`config.mk`:
```
export PLATFORM = ihp-sg13g2
export DESIGN_NAME = mem_stage_ctrl_flat
export DESIGN_NICKNAME = d
export VERILOG_FILES = /design/src/rtl/mem_stage_ctrl_if.sv /design/src/rtl/mem_stage_ctrl.sv /design/src/flat_wrapper.sv
export SDC_FILE = /design/constraint.sdc
export NUM_CORES = 1
export LEC_CHECK = 0
export BUFFER_PORTS_ARGS = -buffer_cell sg13g2_buf_4
export CORE_MARGIN = 20
export CORE_UTILIZATION = 40
export CTS_BUF_LIST = sg13g2_buf_4 sg13g2_buf_8
export CTS_CLUSTER_DIAMETER = 40
export DETAILED_ROUTE_END_ITERATION = 7
export PLACE_DENSITY = 0.75
export SLEW_MARGIN = 20
export SYNTH_ARGS = -nofsm -noshare
export SYNTH_HDL_FRONTEND = slang
export SYNTH_SLANG_ARGS = --single-unit
```
`constraint.sdc`:
```
create_clock -name CLK -period 1.77 [get_ports CLK]
set_input_delay 0.0885 -clock CLK [delete_from_list [all_inputs] [get_ports CLK]]
set_output_delay 0.0885 -clock CLK [all_outputs]
set_load 0.01 [all_outputs]
```
`src/rtl/mem_stage_ctrl_if.sv`:
```
// Data-cache port between the MEM-stage controller (master) and the cache (slave).
interface mem_stage_ctrl_if;
    logic        dmemREN;
    logic        dmemWEN;
    logic [31:0] dmemaddr;
    logic [31:0] dmemstore;
    logic        dhit;
    logic [31:0] dmemload;

    modport master (
        output dmemREN, dmemWEN, dmemaddr, dmemstore,
        input  dhit, dmemload
    );

    modport slave (
        input  dmemREN, dmemWEN, dmemaddr, dmemstore,
        output dhit, dmemload
    );
endinterface

```
`src/rtl/mem_stage_ctrl.sv`:
```
// MEM-stage controller: issues data-cache requests, stalls until dhit, selects and
// registers write-back fields, and flags misaligned/timed-out accesses and halt.
module mem_stage_ctrl #(
    parameter int unsigned TIMEOUT = 256,
    parameter int unsigned CNT_W   = 16
) (
    input  logic             CLK,
    input  logic             RST,
    input  logic             ex_valid,
    input  logic [31:0]      aluOutport_in,
    input  logic [31:0]      rdat2_in,
    input  logic [31:0]      pcplus4_in,
    input  logic [4:0]       rt_in,
    input  logic [4:0]       rd_in,
    input  logic             MemToReg_in,
    input  logic             RegDst_in,
    input  logic             JType_in,
    input  logic             regWEN_in,
    input  logic             Halt_in,
    input  logic             dMemREN_in,
    input  logic             dMemWEN_in,
    mem_stage_ctrl_if.master dcache,
    output logic             mem_stall,
    output logic [4:0]       wb_wsel,
    output logic [31:0]      wb_wdat,
    output logic             wb_regWEN,
    output logic             halt_out,
    output logic             mem_err,
    output logic [CNT_W-1:0] stall_cnt
);

    typedef enum logic [1:0] {IDLE, WAIT, ERR} state_t;

    localparam int unsigned            WCNT_W    = $clog2(TIMEOUT) + 1;
    localparam logic [WCNT_W-1:0]      WAIT_LAST = WCNT_W'(TIMEOUT - 1);

    state_t            state, state_n;
    logic [WCNT_W-1:0] wait_cnt, wait_nxt;
    logic              acc, mis, req_ok;
    logic [4:0]        wsel;
    logic [31:0]       wdat;

    // RST gates the requests so an in-flight access is dropped in the reset cycle itself.
    always_comb begin
        acc    = !RST && ex_valid && (dMemREN_in || dMemWEN_in) && !halt_out && (state != ERR);
        mis    = acc && (aluOutport_in[1:0] != 2'b00);
        req_ok = acc && !mis;
    end

    assign dcache.dmemWEN   = req_ok & dMemWEN_in;
    assign dcache.dmemREN   = req_ok & dMemREN_in & ~dMemWEN_in;
    assign dcache.dmemaddr  = aluOutport_in;
    assign dcache.dmemstore = rdat2_in;

    assign mem_stall = req_ok & ~dcache.dhit;
    assign mem_err   = (state == ERR);
    assign wait_nxt  = wait_cnt + WCNT_W'(1);

    always_comb begin
        wsel = JType_in ? 5'd31 : (RegDst_in ? rd_in : rt_in);
        if (MemToReg_in)
            wdat = dcache.dmemload;
        else
            wdat = JType_in ? pcplus4_in : aluOutport_in;
    end

    // Timeout fires on the cycle the wait counter would reach TIMEOUT-1, so the access
    // stalls for exactly TIMEOUT cycles including the first (IDLE) cycle.
    always_comb begin
        state_n = state;
        unique case (state)
            IDLE: begin
                if (mis)
                    state_n = ERR;
                else if (mem_stall)
                    state_n = WAIT;
            end
            WAIT: begin
                if (mis)
                    state_n = ERR;
                else if (!acc || dcache.dhit)
                    state_n = IDLE;
                else if (wait_nxt == WAIT_LAST)
                    state_n = ERR;
            end
            ERR:     state_n = ERR;
            default: state_n = IDLE;
        endcase
    end

    always_ff @(posedge CLK or posedge RST) begin
        if (RST) begin
            state    <= IDLE;
            wait_cnt <= '0;
        end else begin
            state    <= state_n;
            wait_cnt <= (state == WAIT) ? wait_nxt : '0;
        end
    end

    always_ff @(posedge CLK or posedge RST) begin
        if (RST) begin
            wb_wsel   <= '0;
            wb_wdat   <= '0;
            wb_regWEN <= 1'b0;
            halt_out  <= 1'b0;
            stall_cnt <= '0;
        end else begin
            if (mem_stall && (stall_cnt != '1))
                stall_cnt <= stall_cnt + CNT_W'(1);
            if (!mem_stall) begin
                wb_wsel   <= wsel;
                wb_wdat   <= wdat;
                wb_regWEN <= ex_valid && regWEN_in && !mis && (state != ERR) && !halt_out;
                if (ex_valid && Halt_in)
                    halt_out <= 1'b1;
            end
        end
    end

endmodule

```
`src/flat_wrapper.sv`:
```
// flat-port wrapper written by rule: the top's interface ports become plain ports
module mem_stage_ctrl_flat 
#(
    parameter int unsigned TIMEOUT = 256,
    parameter int unsigned CNT_W   = 16
)
  (CLK, RST, ex_valid, aluOutport_in, rdat2_in, pcplus4_in, rt_in, rd_in, MemToReg_in, RegDst_in, JType_in, regWEN_in, Halt_in, dMemREN_in, dMemWEN_in, mem_stall, wb_wsel, wb_wdat, wb_regWEN, halt_out, mem_err, stall_cnt, dcache_dmemREN, dcache_dmemWEN, dcache_dmemaddr, dcache_dmemstore, dcache_dhit, dcache_dmemload);
  mem_stage_ctrl_if dcache_i ();
  input  logic CLK;
  input  logic RST;
  input  logic ex_valid;
  input  logic [31:0] aluOutport_in;
  input  logic [31:0] rdat2_in;
  input  logic [31:0] pcplus4_in;
  input  logic [4:0] rt_in;
  input  logic [4:0] rd_in;
  input  logic MemToReg_in;
  input  logic RegDst_in;
  input  logic JType_in;
  input  logic regWEN_in;
  input  logic Halt_in;
  input  logic dMemREN_in;
  input  logic dMemWEN_in;
  output logic mem_stall;
  output logic [4:0] wb_wsel;
  output logic [31:0] wb_wdat;
  output logic wb_regWEN;
  output logic halt_out;
  output logic mem_err;
  output logic [CNT_W-1:0] stall_cnt;
  output wire logic [$bits(dcache_i.dmemREN)-1:0] dcache_dmemREN;
  output wire logic [$bits(dcache_i.dmemWEN)-1:0] dcache_dmemWEN;
  output wire logic [$bits(dcache_i.dmemaddr)-1:0] dcache_dmemaddr;
  output wire logic [$bits(dcache_i.dmemstore)-1:0] dcache_dmemstore;
  input wire logic [$bits(dcache_i.dhit)-1:0] dcache_dhit;
  input wire logic [$bits(dcache_i.dmemload)-1:0] dcache_dmemload;
  assign dcache_dmemREN = dcache_i.dmemREN;
  assign dcache_dmemWEN = dcache_i.dmemWEN;
  assign dcache_dmemaddr = dcache_i.dmemaddr;
  assign dcache_dmemstore = dcache_i.dmemstore;
  assign dcache_i.dhit = dcache_dhit;
  assign dcache_i.dmemload = dcache_dmemload;
  mem_stage_ctrl #(.TIMEOUT(TIMEOUT), .CNT_W(CNT_W)) u_core (.CLK(CLK), .RST(RST), .ex_valid(ex_valid), .aluOutport_in(aluOutport_in), .rdat2_in(rdat2_in), .pcplus4_in(pcplus4_in), .rt_in(rt_in), .rd_in(rd_in), .MemToReg_in(MemToReg_in), .RegDst_in(RegDst_in), .JType_in(JType_in), .regWEN_in(regWEN_in), .Halt_in(Halt_in), .dMemREN_in(dMemREN_in), .dMemWEN_in(dMemWEN_in), .dcache(dcache_i), .mem_stall(mem_stall), .wb_wsel(wb_wsel), .wb_wdat(wb_wdat), .wb_regWEN(wb_regWEN), .halt_out(halt_out), .mem_err(mem_err), .stall_cnt(stall_cnt));
endmodule
```
# Word level (Yosys, flattened, before mapping)
# Cells that the tools add are included.
[classes]
n_addsub = 2
eq_ne = 7
mux = 11
bitwise = 7
n_reduce_logical = 22
[ops]
columns = ["operator", "count"]
rows = [
  ["$mux 32", 2],
  ["$add 16x1->16 const B", 1],
  ["$ne 16x16->1 const B", 1],
  ["$logic_and 1x1->1", 12],
  ["$mux 2", 5],
  ["$mux 5", 2],
  ["$add 9x1->9 const B", 1],
  ["$eq 9x8->1 const B", 1],
  ["$mux 9", 1],
  ["$pmux 2 s3", 1],
  ["$and 1x1->1", 4],
  ["$logic_not 1->1", 4],
  ["$ne 4x1->1 const B", 1],
  ["$reduce_and 2->1", 2],
  ["$ne 3x1->1 const B", 1],
  ["$not 1->1", 3],
  ["$eq 2x1->1 const B", 1],
  ["$eq 2x2->1 const B", 1],
  ["$logic_not 2->1", 1],
  ["$logic_or 1x1->1", 2],
  ["$ne 2x2->1 const B", 1],
  ["$reduce_bool 2->1", 1],
]
[totals]
regBits = 66
in_bits = 149

# Longest topological paths before layout
# Gate-level depths: netlist (run 1).
[logic_depth]
ltp_word = 12
depth_mapped = 7

# Worst setup path after synthesis (run 1)
# No wires, ideal clock.
[synth_timing]
path_kind = "in2out"
from = "input port RST"
to = "output port dcache_dmemREN"
arrival_ns = 1.622
setup_slack_ns = 0.059
path_stages = 4
n_path_buf = 0
cell_sequence = "inv_1 > o21ai_1 > or3_1 > nor3_1"
[synth_between]
elab_chain_len = 10
[synth_lines]
columns = ["element", "line_no", "rtl"]
rows = [
  ["start, declared", "flat_wrapper.sv:10", "input logic RST;"],
  ["$logic_not 1->1 (no source line) *", "-", ""],
  ["$logic_and 1x1->1 * (4 in series)", "mem_stage_ctrl.sv:45", "acc = !RST && ex_valid && (dMemREN_in || dMemWEN_in) && !halt_out && (state != ERR);"],
  ["$logic_and 1x1->1", "mem_stage_ctrl.sv:46", "mis = acc && (aluOutport_in[1:0] != 2'b00);"],
  ["$logic_not 1->1", "mem_stage_ctrl.sv:47", "req_ok = acc && !mis;"],
  ["$logic_and 1x1->1 *", "mem_stage_ctrl.sv:47", ""],
  ["$and 1x1->1 * (2 in series)", "mem_stage_ctrl.sv:51", "assign dcache.dmemREN = req_ok & dMemREN_in & ~dMemWEN_in;"],
  ["end, declared", "flat_wrapper.sv:31", "output wire logic [$bits(dcache_i.dmemREN)-1:0] dcache_dmemREN;"],
]
# Every way passes the cells marked *; elsewhere a longest branch is shown, timed or not.

# Worst setup path in the final report (run 1)
[layout_timing]
from = "input port ex_valid"
to = "output port mem_stall"
[layout_between]
elab_chain_len = 8
[layout_lines]
columns = ["element", "line_no", "rtl"]
rows = [
  ["start, declared", "flat_wrapper.sv:11", "input logic ex_valid;"],
  ["$logic_and 1x1->1 * (4 in series)", "mem_stage_ctrl.sv:45", ""],
  ["$logic_and 1x1->1", "mem_stage_ctrl.sv:46", ""],
  ["$logic_not 1->1", "mem_stage_ctrl.sv:47", ""],
  ["$logic_and 1x1->1 *", "mem_stage_ctrl.sv:47", ""],
  ["$and 1x1->1 *", "mem_stage_ctrl.sv:55", "assign mem_stall = req_ok & ~dcache.dhit;"],
  ["end, declared", "flat_wrapper.sv:24", "output logic mem_stall;"],
]
# Marks and branches as above.

==> run summary, run 1 <==
Worst-case clock buffer depth -> 2
Resized Gates After CTS -> 0
Post-DRT Antenna Nets -> 0
Final Hold Fails -> 0
Most common cell after layout, fill and taps aside -> buf_4
DRT Pass-1 Iters -> 4
Global-route wire length before repair -> 29900 µm
# IOs -> 272
Commonest cells after routing, fill and taps aside -> buf_4, nand2_1, a21oi_1
Hold crit path type -> primary input to flop
CTS H-Tree Depth -> 4
Vias per cell -> 5.56
Slew headroom -> 85.7%
Setup Viol. Count Final -> 0
Worst vdd ir -> 4.69 mV
Maximum net fanout on the critical path -> 7
Max Fclk -> 0.668 GHz
Area growth, synth to finish -> 54.4%
Worst Hold Launch -> dcache_dmemload[30]
Antenna Cells -> 0
Leakage -> 0.488 µW
Via count -> 3963
Tapcell count -> 0
Initial cell density of the core -> 40.9%
Top FF cell, synth -> dfrbpq_1
Critical Path End Type -> output pin
RePlAce Congestion -> 0.625
Initial drt markers -> 137
Max stage delay on crit path -> 360 ps
Max-fanout violation count -> 1
Crit path max-delay cell type -> dlygate4sd3_1
RR Startpoint -> u_core.state[1]$_DFFE_PP0P_
Metal3 WL -> 8730 µm
Minimum clock period -> 1500 ps
Grt ovf -> 0
Seq. cell area -> 0.00323 mm²
Syn Inst Count -> 482
Root Buffer -> buf_4
Clk Latency, worst-skew pair -> 330 ps
Total power -> 3740 µW
Rows -> 34
Chip Width -> 171 µm
Pwr/cell area -> 352 mW/mm²
Metal2 wire length -> 11000 µm
Core Area -> 0.0168 mm²
Hpwl dp -> 16700 µm
Port Buffers -> 207
Unrepaired setup endpoints after global routing -> no
Sequential area share after synthesis -> 46.9%
Die Span Y -> 171 µm
Critical Path AT -> 1410 ps
Required @ worst endpoint -> 1680 ps
Seq cells post-synth -> 66
Final net count -> 850
Initial antenna violation count -> 0
Filler instances -> 849
Status -> finished, violations left
Die Area -> 0.0293 mm²
Pin count of the biggest net entering global routing -> 17
Metal4 wire len -> 759 µm
Final critical-path share of the clock period -> 84.5%
Clock-pin slew on the worst setup and hold paths -> 30 ps
Ratio of cells with drive above 1 in the final layout -> 32.8%
Wirelength per Cell -> 28.7 µm
CTS sink cnt -> 66
Slew @ Worst Pin -> 359 ps
Multi-input gate area -> 0.00289 mm²
Drt drc -> 0
GRT Util Overall -> 9.31%
Max-slew violation count -> 0
Maxcap violations -> 0
Crit path launch type -> primary input
Clk_skew -> 3.14 ps
Fin Hold WS -> 8.00 ps
Syn nets -> 631
TNS Setup -> 0 ps
Number of global-route vias before repair -> 4124
Worst Setup SP -> ex_valid
Crit-path cells -> dlygate4sd3_1, buf_4, nor2b_1, nand2b_1, nor2_2, buf_1, buf_1, buf_4
Type of the worst setup path -> primary input to output pin
CTS tree -> done
Failing checks -> fanout limit
Synth warnings -> 1
Netlist cell types -> 29
Mapped cell area -> 0.00689 mm²
Num CTS Buffers -> 17
Syn Area/Cell -> 14.3 µm²
Drt total wl -> 20400 µm
worst max-delay path, delay by kind of cell:
family	cells	cell delay [ps]
buf+inv	5	880
simple gates	3	430
metrics by stage:
step | util, % | area (µm²) | std cells | setup slack [ps]
after floorplan | - | 6890 | 482 | 59.1
after global placement | 57.0 | 9590 | 646 | 442
after detailed placement | 57.0 | 9590 | 646 | 416
after CTS | 63.1 | 10600 | 712 | 122
after global routing | 63.2 | 10600 | 713 | 144
final | 63.2 | 10600 | 713 | 274
what timing repair did:
action | in CTS | in global routing
setup buffers | 0 | 1
setup endpoints to repair | 0 | 1
hold endpoints to repair | 32 | 0
hold buffers | 35 | 0
where the power goes:
| group | internal (µW) | switching (µW) |
|---|---|---|
| logic | 324 | 199 |
| clock network | 704 | 432 |
| registers | 2050 | 29.5 |
| total | 3080 | 660 |
final timing paths:
| check | to | depth (start not counted) | slack [ps] |
|---|---|---|---|
| worst max register to register | u_core.stall_cnt[10]$_DFFE_PP0P_ | 8 | 360 |
| worst min register to register | u_core.wb_wdat[12]$_DFFE_PP0N_ | 2 | 290 |
| worst max-delay path | mem_stall | 8 | 270 |
| worst min-delay path | u_core.wb_wdat[30]$_DFFE_PP0N_ | 3 | 8 |
| max in group asynchronous | u_core.stall_cnt[9]$_DFFE_PP0P_ | 5 | 970 |
| min in group asynchronous | u_core.state[1]$_DFFE_PP0P_ | 2 | 60 |
registers in the layout (all words and copies together), names as in the netlist:
name	cells
u_core.wb_regWEN	1
u_core.wait_cnt	9
u_core.wb_wdat	32
u_core.wb_wsel	5
u_core.state	2
u_core.halt_out	1
u_core.stall_cnt	16
cell families (layout without fill, tap and decap cells):
kind of cell | count (synthesis) | count (layout) | share of synthesized area (%)
simple gates | 173 | 173 | 21.7
compound gates | 116 | 116 | 15.5
mux | 6 | 6 | 1.58
buf+inv | 106 | 337 | 11.2
flops | 66 | 66 | 46.9
xor+xnor | 15 | 15 | 3.16
per-layer routing:
metal	vias up	track usage, %	part of all wire, %
Metal1	2056	-	-
Metal2	1790	23.9	54
Metal3	117	13.9	43
Metal4	0	0.787	3.7
Metal5	-	0	0
layout make-up:
class                   instances  area share (%)
clock buffers                  17            3.68
clock inverters                14           0.716
inverters                      17           0.870
multi-input cells             310            27.1
flip-flops and latches         66            30.4
repair buffers                289            37.2
Yosys cell counts (3+ instances only):
cell type / n / area share [%]
a21o_1: 3 / 0.55
a21oi_1: 74 / 9.7
a22oi_1: 3 / 0.47
and2_1: 4 / 0.53
buf_1: 79 / 8.3
buf_2: 9 / 1.2
dfrbpq_1: 66 / 47
inv_1: 17 / 1.3
mux2_1: 6 / 1.6
nand2_1: 75 / 7.9
nand2b_1: 37 / 4.9
nand4_1: 9 / 1.4
nor2_1: 17 / 1.8
nor2b_1: 3 / 0.39
nor3_1: 10 / 1.3
nor4_1: 4 / 0.63
o21ai_1: 36 / 4.7
xnor2_1: 8 / 1.7
xor2_1: 7 / 1.5
Power figures use the tool's default switching activity.
==> run 2, diff against run 1 <==
- PLACE_DENSITY: 0.75 -> 0.72
- clock period: 1.77 -> 1.4 ns (I/O delays scaled with it)
==> run 2 against run 1 <==
Against the previous run:
- combinational power rose by 28%
- final cell count rose by 2.4%
- sequential cell count stayed put
- largest power group unchanged
- the flow still finishes with violations (fanout limit)
==> run summary, run 2 (synthesized netlist as in run 1, its figures left out) <==
Initial cell density of the core -> 40.9% (unchanged)
Die Span Y -> 171 µm (unchanged)
CTS H-Tree Depth -> 4 (unchanged)
Final critical-path share of the clock period -> 94.6%
Sequential share of power -> 55.7% (about the same)
Chip Width -> 171 µm (unchanged)
Clk Latency, worst-skew pair -> 330 ps (about the same)
Switching Share -> 17.3% (was 17.6%)
Hpwl dp -> 16100 µm (was 16700 µm)
Clk_skew -> 5.00 ps (was 3.14 ps)
Wirelength per Cell -> 27.0 µm (was 28.7 µm)
Area after DPL -> 0.00963 mm² (was 0.00959 mm²)
Clock-pin slew on the worst setup and hold paths -> 30 ps (about the same)
# IOs -> 272 (unchanged)
Port Buffers -> 207 (unchanged)
Most common cell after layout, fill and taps aside -> buf_4 (unchanged)
Crit-path cells -> nor2b_1, nand2b_2, or3_1, nor3_1, buf_4 (was dlygate4sd3_1, buf_4, nor2b_1, nand2b_1, nor2_2, buf_1, buf_1, buf_4)
GRT Util Overall -> 9.03% (was 9.31%)
Global-route wire length before repair -> 29200 µm (was 29900 µm)
Max reg flops -> 32 (unchanged)
Grt ovf -> 0 (unchanged)
Drt total wl -> 19700 µm (was 20400 µm)
Vias per cell -> 5.41 (was 5.56)
Clock network power share -> 30.1% (was 30.4%)
Hold crit path type -> primary input to flop (unchanged)
Maximum net fanout on the critical path -> 6 (was 7)
Commonest cells after routing, fill and taps aside -> buf_4, nand2_1, a21oi_1 (unchanged)
Final net count -> 867 (was 850)
Crit path launch type -> flop (was primary input)
Die Area -> 0.0293 mm² (unchanged)
Status -> finished, violations left (unchanged)
Rows -> 34 (unchanged)
Slew headroom -> 90.7% (was 85.7%)
RePlAce Congestion -> 0.619 (was 0.625)
Final Hold Fails -> 0 (unchanged)
NetSw -> 819 µW (was 660 µW)
Failing checks -> fanout limit (unchanged)
Initial drt markers -> 119 (was 137)
Number of global-route vias before repair -> 4117 (was 4124)
Critical path's top delay family -> simple AND/OR/NAND/NOR gates (was buffers and inverters)
Layout Cells excl Fill -> 730 (was 713)
Placed cell count -> 656 (was 646)
Fin Hold WS -> 14.9 ps (was 8.00 ps)
Antenna Cells -> 0 (unchanged)
Pin count of the biggest net entering global routing -> 17 (unchanged)
Area growth, synth to finish -> 56.3% (was 54.4%)
Maxcap violations -> 0 (unchanged)
Critical Path End Type -> output pin (unchanged)
Max-slew violation count -> 0 (unchanged)
Unrepaired setup endpoints after global routing -> no (unchanged)
CTS sink cnt -> 66 (unchanged)
Max-fanout violation count -> 1 (unchanged)
CTS tree -> done (unchanged)
DRT Pass-1 Iters -> 4 (unchanged)
Num CTS Buffers -> 17 (unchanged)
Leakage -> 0.481 µW (was 0.488 µW)
TNS Setup -> 0 ps (unchanged)
Initial antenna violation count -> 0 (unchanged)
Most flops, register -> u_core.wb_wdat (unchanged)
Ratio of cells with drive above 1 in the final layout -> 32.1% (was 32.8%)
Part of the power in combinational logic -> 14.2% (was 14.0%)
Worst vdd ir -> 6.86 mV (was 4.69 mV)
Crit path max-delay cell type -> or3_1 (was dlygate4sd3_1)
Int Pwr -> 3910 µW (was 3080 µW)
Max Fclk -> 0.755 GHz
Pwr/cell area -> 439 mW/mm² (was 352 mW/mm²)
Max stage delay on crit path -> 210 ps (was 360 ps)
Core Area -> 0.0168 mm² (unchanged)
Root Buffer -> buf_4 (unchanged)
Minimum clock period -> 1320 ps
Final Cell Area -> 0.0108 mm² (was 0.0106 mm²)
Biggest regs -> u_core.wb_wdat (32), u_core.stall_cnt (16), u_core.wait_cnt (9) (unchanged)
Worst-case clock buffer depth -> 2 (unchanged)
Total power -> 4730 µW (was 3740 µW)
Setup Viol. Count Final -> 0 (unchanged)
Via count -> 3949 (was 3963)
Slew @ Worst Pin -> 233 ps (was 359 ps)
Post-DRT Antenna Nets -> 0 (unchanged)
Tapcell count -> 0 (unchanged)
Type of the worst setup path -> flop to output pin (was primary input to output pin)
Required @ worst endpoint -> 1330 ps (was 1680 ps)
Drt drc -> 0 (unchanged)
Critical Path AT -> 1250 ps (was 1410 ps)
Worst path bufs/invs -> 1 (was 5)
## run 2: cell types whose count changed in the layout (fill, tap and decap cells not counted), sizes merged
| cell | before | now |
|---|---|---|
| buf | 271 | 284 |
| dlygate4sd3 | 35 | 39 |
## run 2: final cells by class
cell class | instances | area (µm²)
flip-flops and latches | 66 | 3230
fillers | 836 | 6070
repair buffers | 306 | 4080
inverters | 17 | 94.3
clock buffers | 17 | 392
multi-input cells | 310 | 2890
clock inverters | 14 | 76.2
## run 2: repair_timing
item / 4_1_cts / 5_1_grt
gates resized for setup: 0 / 1
pin swaps: 1 / 0
setup endpoints to repair: 2 / 10
setup buffers: 2 / 2
endpoints found under the hold margin: 36 / 0
hold buffers: 39 / 0
## run 2: routing by layer
layer / global-route usage, % / vias to the layer above / wire [µm]
Metal1: - / 2093 / -
Metal2: 22.2 / 1748 / 10200
Metal3: 14.4 / 108 / 9010
Metal4: 0.582 / 0 / 495
Metal5: 0 / - / 0
## run 2: worst paths after layout
path / start / endpoint / slack, ps / cells past startpoint
min reg2reg: u_core.wb_wdat[14]$_DFFE_PP0N_ / u_core.wb_wdat[14]$_DFFE_PP0N_ / 290 / 2
max: u_core.state[1]$_DFFE_PP0P_ / dcache_dmemREN / 80 / 5
max reg2reg: u_core.stall_cnt[11]$_DFFE_PP0P_ / u_core.stall_cnt[1]$_DFFE_PP0P_ / 140 / 5
max in group asynchronous: RST / u_core.wb_wdat[14]$_DFFE_PP0N_ / 520 / 5
min in group asynchronous: RST / u_core.wb_wdat[23]$_DFFE_PP0N_ / 380 / 3
min: pcplus4_in[30] / u_core.wb_wdat[30]$_DFFE_PP0N_ / 10 / 5
## run 2: metrics by stage
stage / util, % / worst slack [ps]
4_1_cts: 63.9 / 0.373
6_report: 64.0 / 75.3
3_5_place_dp: 57.2 / 62.8
3_3_place_gp: 57.2 / 110
5_1_grt: 64.0 / 14.3
2_1_floorplan: - / 254
## run 2: tightest hold or removal path, delay by kind of cell
kind / cells / cell delay (ps)
buffers and inverters: 1 / 60
AO/OA/AOI/OAI: 3 / 150
AND/OR/NAND/NOR: 1 / 30
## run 2: power groups by stage
stage / registers [µW] / logic [µW] / clock network (µW)
after global placement: 2650 / 591 / 0
after global routing: 2640 / 719 / 1540
after floorplan: 2660 / 215 / 0
after CTS: 2630 / 672 / 1460
after detailed placement: 2660 / 597 / 0
final: 2630 / 670 / 1420
==> run 3, diff against run 2 <==
- CELL_PAD_IN_SITES_DETAIL_PLACEMENT: unset -> 1
- CELL_PAD_IN_SITES_GLOBAL_PLACEMENT: unset -> 1
- CORE_UTILIZATION: 40 -> 33
- PLACE_DENSITY: 0.72 -> 0.82
- clock period: 1.4 -> 1.45 ns (I/O delays scaled with it)
==> run 3 against run 2 <==
Against the previous run:
- the flow still finishes with violations (fanout limit)
- largest cell class unchanged
- final cell count decreased by 6.3%
- die area increased by 16%
- wire length increased by 4.7%
- critical endpoint is now mem_stall
- combinational power decreased by 13%
- setup slack got worse by 2.0 ps
- sequential share of layout area increased by 1.9 points
- first-iteration DRC count decreased by 5.0%
==> run summary, run 3 (synthesized netlist as in run 1, its figures left out) <==
Status -> finished, violations left (unchanged)
Failing checks -> fanout limit (unchanged)
Hold crit path type -> primary input to flop (unchanged)
Port Buffers -> 207 (unchanged)
Ratio of cells with drive above 1 in the final layout -> 34.2% (was 32.1%)
Most common cell after layout, fill and taps aside -> buf_4 (unchanged)
Setup Viol. Count Final -> 0 (unchanged)
TNS Setup -> 0 ps (unchanged)
Minimum clock period -> 1380 ps
Final critical-path share of the clock period -> 94.9%
Slew headroom -> 90.3% (was 90.7%)
Sequential share of power -> 55.9% (was 55.7%)
Biggest regs -> u_core.wb_wdat (32), u_core.stall_cnt (16), u_core.wait_cnt (9) (unchanged)
Initial drt markers -> 113 (was 119)
Die Area -> 0.0340 mm² (was 0.0293 mm²)
Drt total wl -> 20700 µm (was 19700 µm)
Initial cell density of the core -> 34.2% (was 40.9%)
CTS sink cnt -> 66 (unchanged)
Die Span Y -> 185 µm (was 171 µm)
Commonest cells after routing, fill and taps aside -> buf_4, nand2_1, a21oi_1 (unchanged)
Via count -> 3878 (was 3949)
Tapcell count -> 0 (unchanged)
NetSw -> 811 µW (was 819 µW)
Pwr/cell area -> 449 mW/mm² (was 439 mW/mm²)
Wirelength per Cell -> 30.2 µm (was 27.0 µm)
# IOs -> 272 (unchanged)
Crit path launch type -> primary input (was flop)
Final Cell Area -> 0.0101 mm² (was 0.0108 mm²)
GRT Util Overall -> 8.20% (was 9.03%)
Max-slew violation count -> 0 (unchanged)
Crit path max-delay cell type -> dlygate4sd3_1 (was or3_1)
Area after DPL -> 0.00964 mm² (was 0.00963 mm²)
Clk_skew -> 3.73 ps (was 5.00 ps)
Required @ worst endpoint -> 1380 ps (was 1330 ps)
Core Area -> 0.0201 mm² (was 0.0168 mm²)
Maximum net fanout on the critical path -> 8 (was 6)
Worst-case clock buffer depth -> 2 (unchanged)
Max stage delay on crit path -> 380 ps (was 210 ps)
Max-fanout violation count -> 1 (unchanged)
Critical Path AT -> 1300 ps (was 1250 ps)
Chip Width -> 185 µm (was 171 µm)
Type of the worst setup path -> primary input to output pin (was flop to output pin)
Leakage -> 0.637 µW (was 0.481 µW)
Drt drc -> 0 (unchanged)
CTS H-Tree Depth -> 4 (unchanged)
Maxcap violations -> 0 (unchanged)
Max Fclk -> 0.726 GHz
Post-DRT Antenna Nets -> 0 (unchanged)
CP most frequent cell -> buf_4
Clock-pin slew on the worst setup and hold paths -> 30 ps (about the same)
RePlAce Congestion -> 0.608 (was 0.619)
Switching Share -> 17.8% (was 17.3%)
Hpwl dp -> 17800 µm (was 16100 µm)
Part of the power in combinational logic -> 12.8% (was 14.2%)
Max reg flops -> 32 (unchanged)
Most flops, register -> u_core.wb_wdat (unchanged)
Clk Latency, worst-skew pair -> 220 ps (was 330 ps)
Worst vdd ir -> 8.74 mV (was 6.86 mV)
Global-route wire length before repair -> 30900 µm (was 29200 µm)
Critical Path End Type -> output pin (unchanged)
Root Buffer -> buf_8 (was buf_4)
Crit-path cells -> dlygate4sd3_1, buf_4, or4_1, nor2_2, buf_4, buf_2, buf_4 (was nor2b_1, nand2b_2, or3_1, nor3_1, buf_4)
Final net count -> 821 (was 867)
Int Pwr -> 3740 µW (was 3910 µW)
DRT Pass-1 Iters -> 4 (unchanged)
Grt ovf -> 0 (unchanged)
Fin util -> 50.3% (was 64.0%)
Initial antenna violation count -> 0 (unchanged)
Post-CTS Setup Repair Bufs -> 0 (was 2)
Final Hold Fails -> 0 (unchanged)
Slew @ Worst Pin -> 242 ps (was 233 ps)
Clock network power share -> 31.3% (was 30.1%)
Number of global-route vias before repair -> 4203 (was 4117)
Num CTS Buffers -> 17 (unchanged)
Vias per cell -> 5.67 (was 5.41)
Antenna Cells -> 0 (unchanged)
Pin count of the biggest net entering global routing -> 17 (unchanged)
Rows -> 37 (was 34)
CTS tree -> done (unchanged)
Unrepaired setup endpoints after global routing -> no (unchanged)
Area growth, synth to finish -> 47.1% (was 56.3%)
[run 3: changes by cell type in the layout (fill, tap and decap cells not counted), sizes merged]
cell         change
buf              -8
dlygate4sd3     -38
[run 3: per-layer routing]
metal,track usage (%),wire [µm]
Metal5,0,0
Metal4,0.280,510
Metal3,12.7,9250
Metal2,20.7,10900
[run 3: critical path: cells and delay by family]
family	cells	cell delay (ps)
simple gates	2	380
buf+inv	5	860
[run 3: final timing paths]
kind | endpoint | slack, ps | start | depth (start not counted)
max | mem_stall | 70 | dcache_dhit | 7
min | u_core.halt_out$_DFFE_PP0P_ | 30 | ex_valid | 3
max reg2reg | u_core.stall_cnt[12]$_DFFE_PP0P_ | 140 | u_core.stall_cnt[1]$_DFFE_PP0P_ | 5
min reg2reg | u_core.wb_wdat[15]$_DFFE_PP0N_ | 290 | u_core.wb_wdat[15]$_DFFE_PP0N_ | 2
max in group asynchronous | u_core.wb_wdat[9]$_DFFE_PP0N_ | 710 | RST | 5
min in group asynchronous | u_core.state[1]$_DFFE_PP0P_ | 100 | RST | 2
[run 3: power by group through the flow]
| stage | Clock, µW | Combinational [µW] | Sequential [µW] |
|---|---|---|---|
| 3_5_place_dp | 0 | 587 | 2560 |
| 5_1_grt | 1550 | 630 | 2550 |
| 3_3_place_gp | 0 | 570 | 2560 |
| 4_1_cts | 1460 | 591 | 2550 |
| 6_report | 1420 | 582 | 2540 |
| 2_1_floorplan | 0 | 207 | 2570 |
[run 3: final cells by class]
cell class | count | area [µm²]
Clock inverter | 14 | 76.2
Clock buffer | 17 | 401
Sequential cell | 66 | 3230
Inverter | 17 | 94.3
Timing Repair Buffer | 260 | 3440
Multi-Input combinational cell | 310 | 2890
Fill cell | 1412 | 10000
[run 3: stage by stage]
stage | setup WS [ps] | total power, µW | hold WS [ps] | std cells
final | 73.3 | 4550 | 34.8 | 684
after global routing | 11.8 | 4730 | 15.3 | 684
after CTS | 68.6 | 4600 | 20.0 | 684
after detailed placement | 97.0 | 3150 | 145 | 652
after global placement | 210 | 3130 | 145 | 652
after floorplan | 301 | 2780 | 134 | 482
[run 3: what timing repair did]
action	CTS	global route
hold endpoints to repair	1	0
resized for setup	0	1
setup endpoints to repair	0	1
hold buffers	1	0
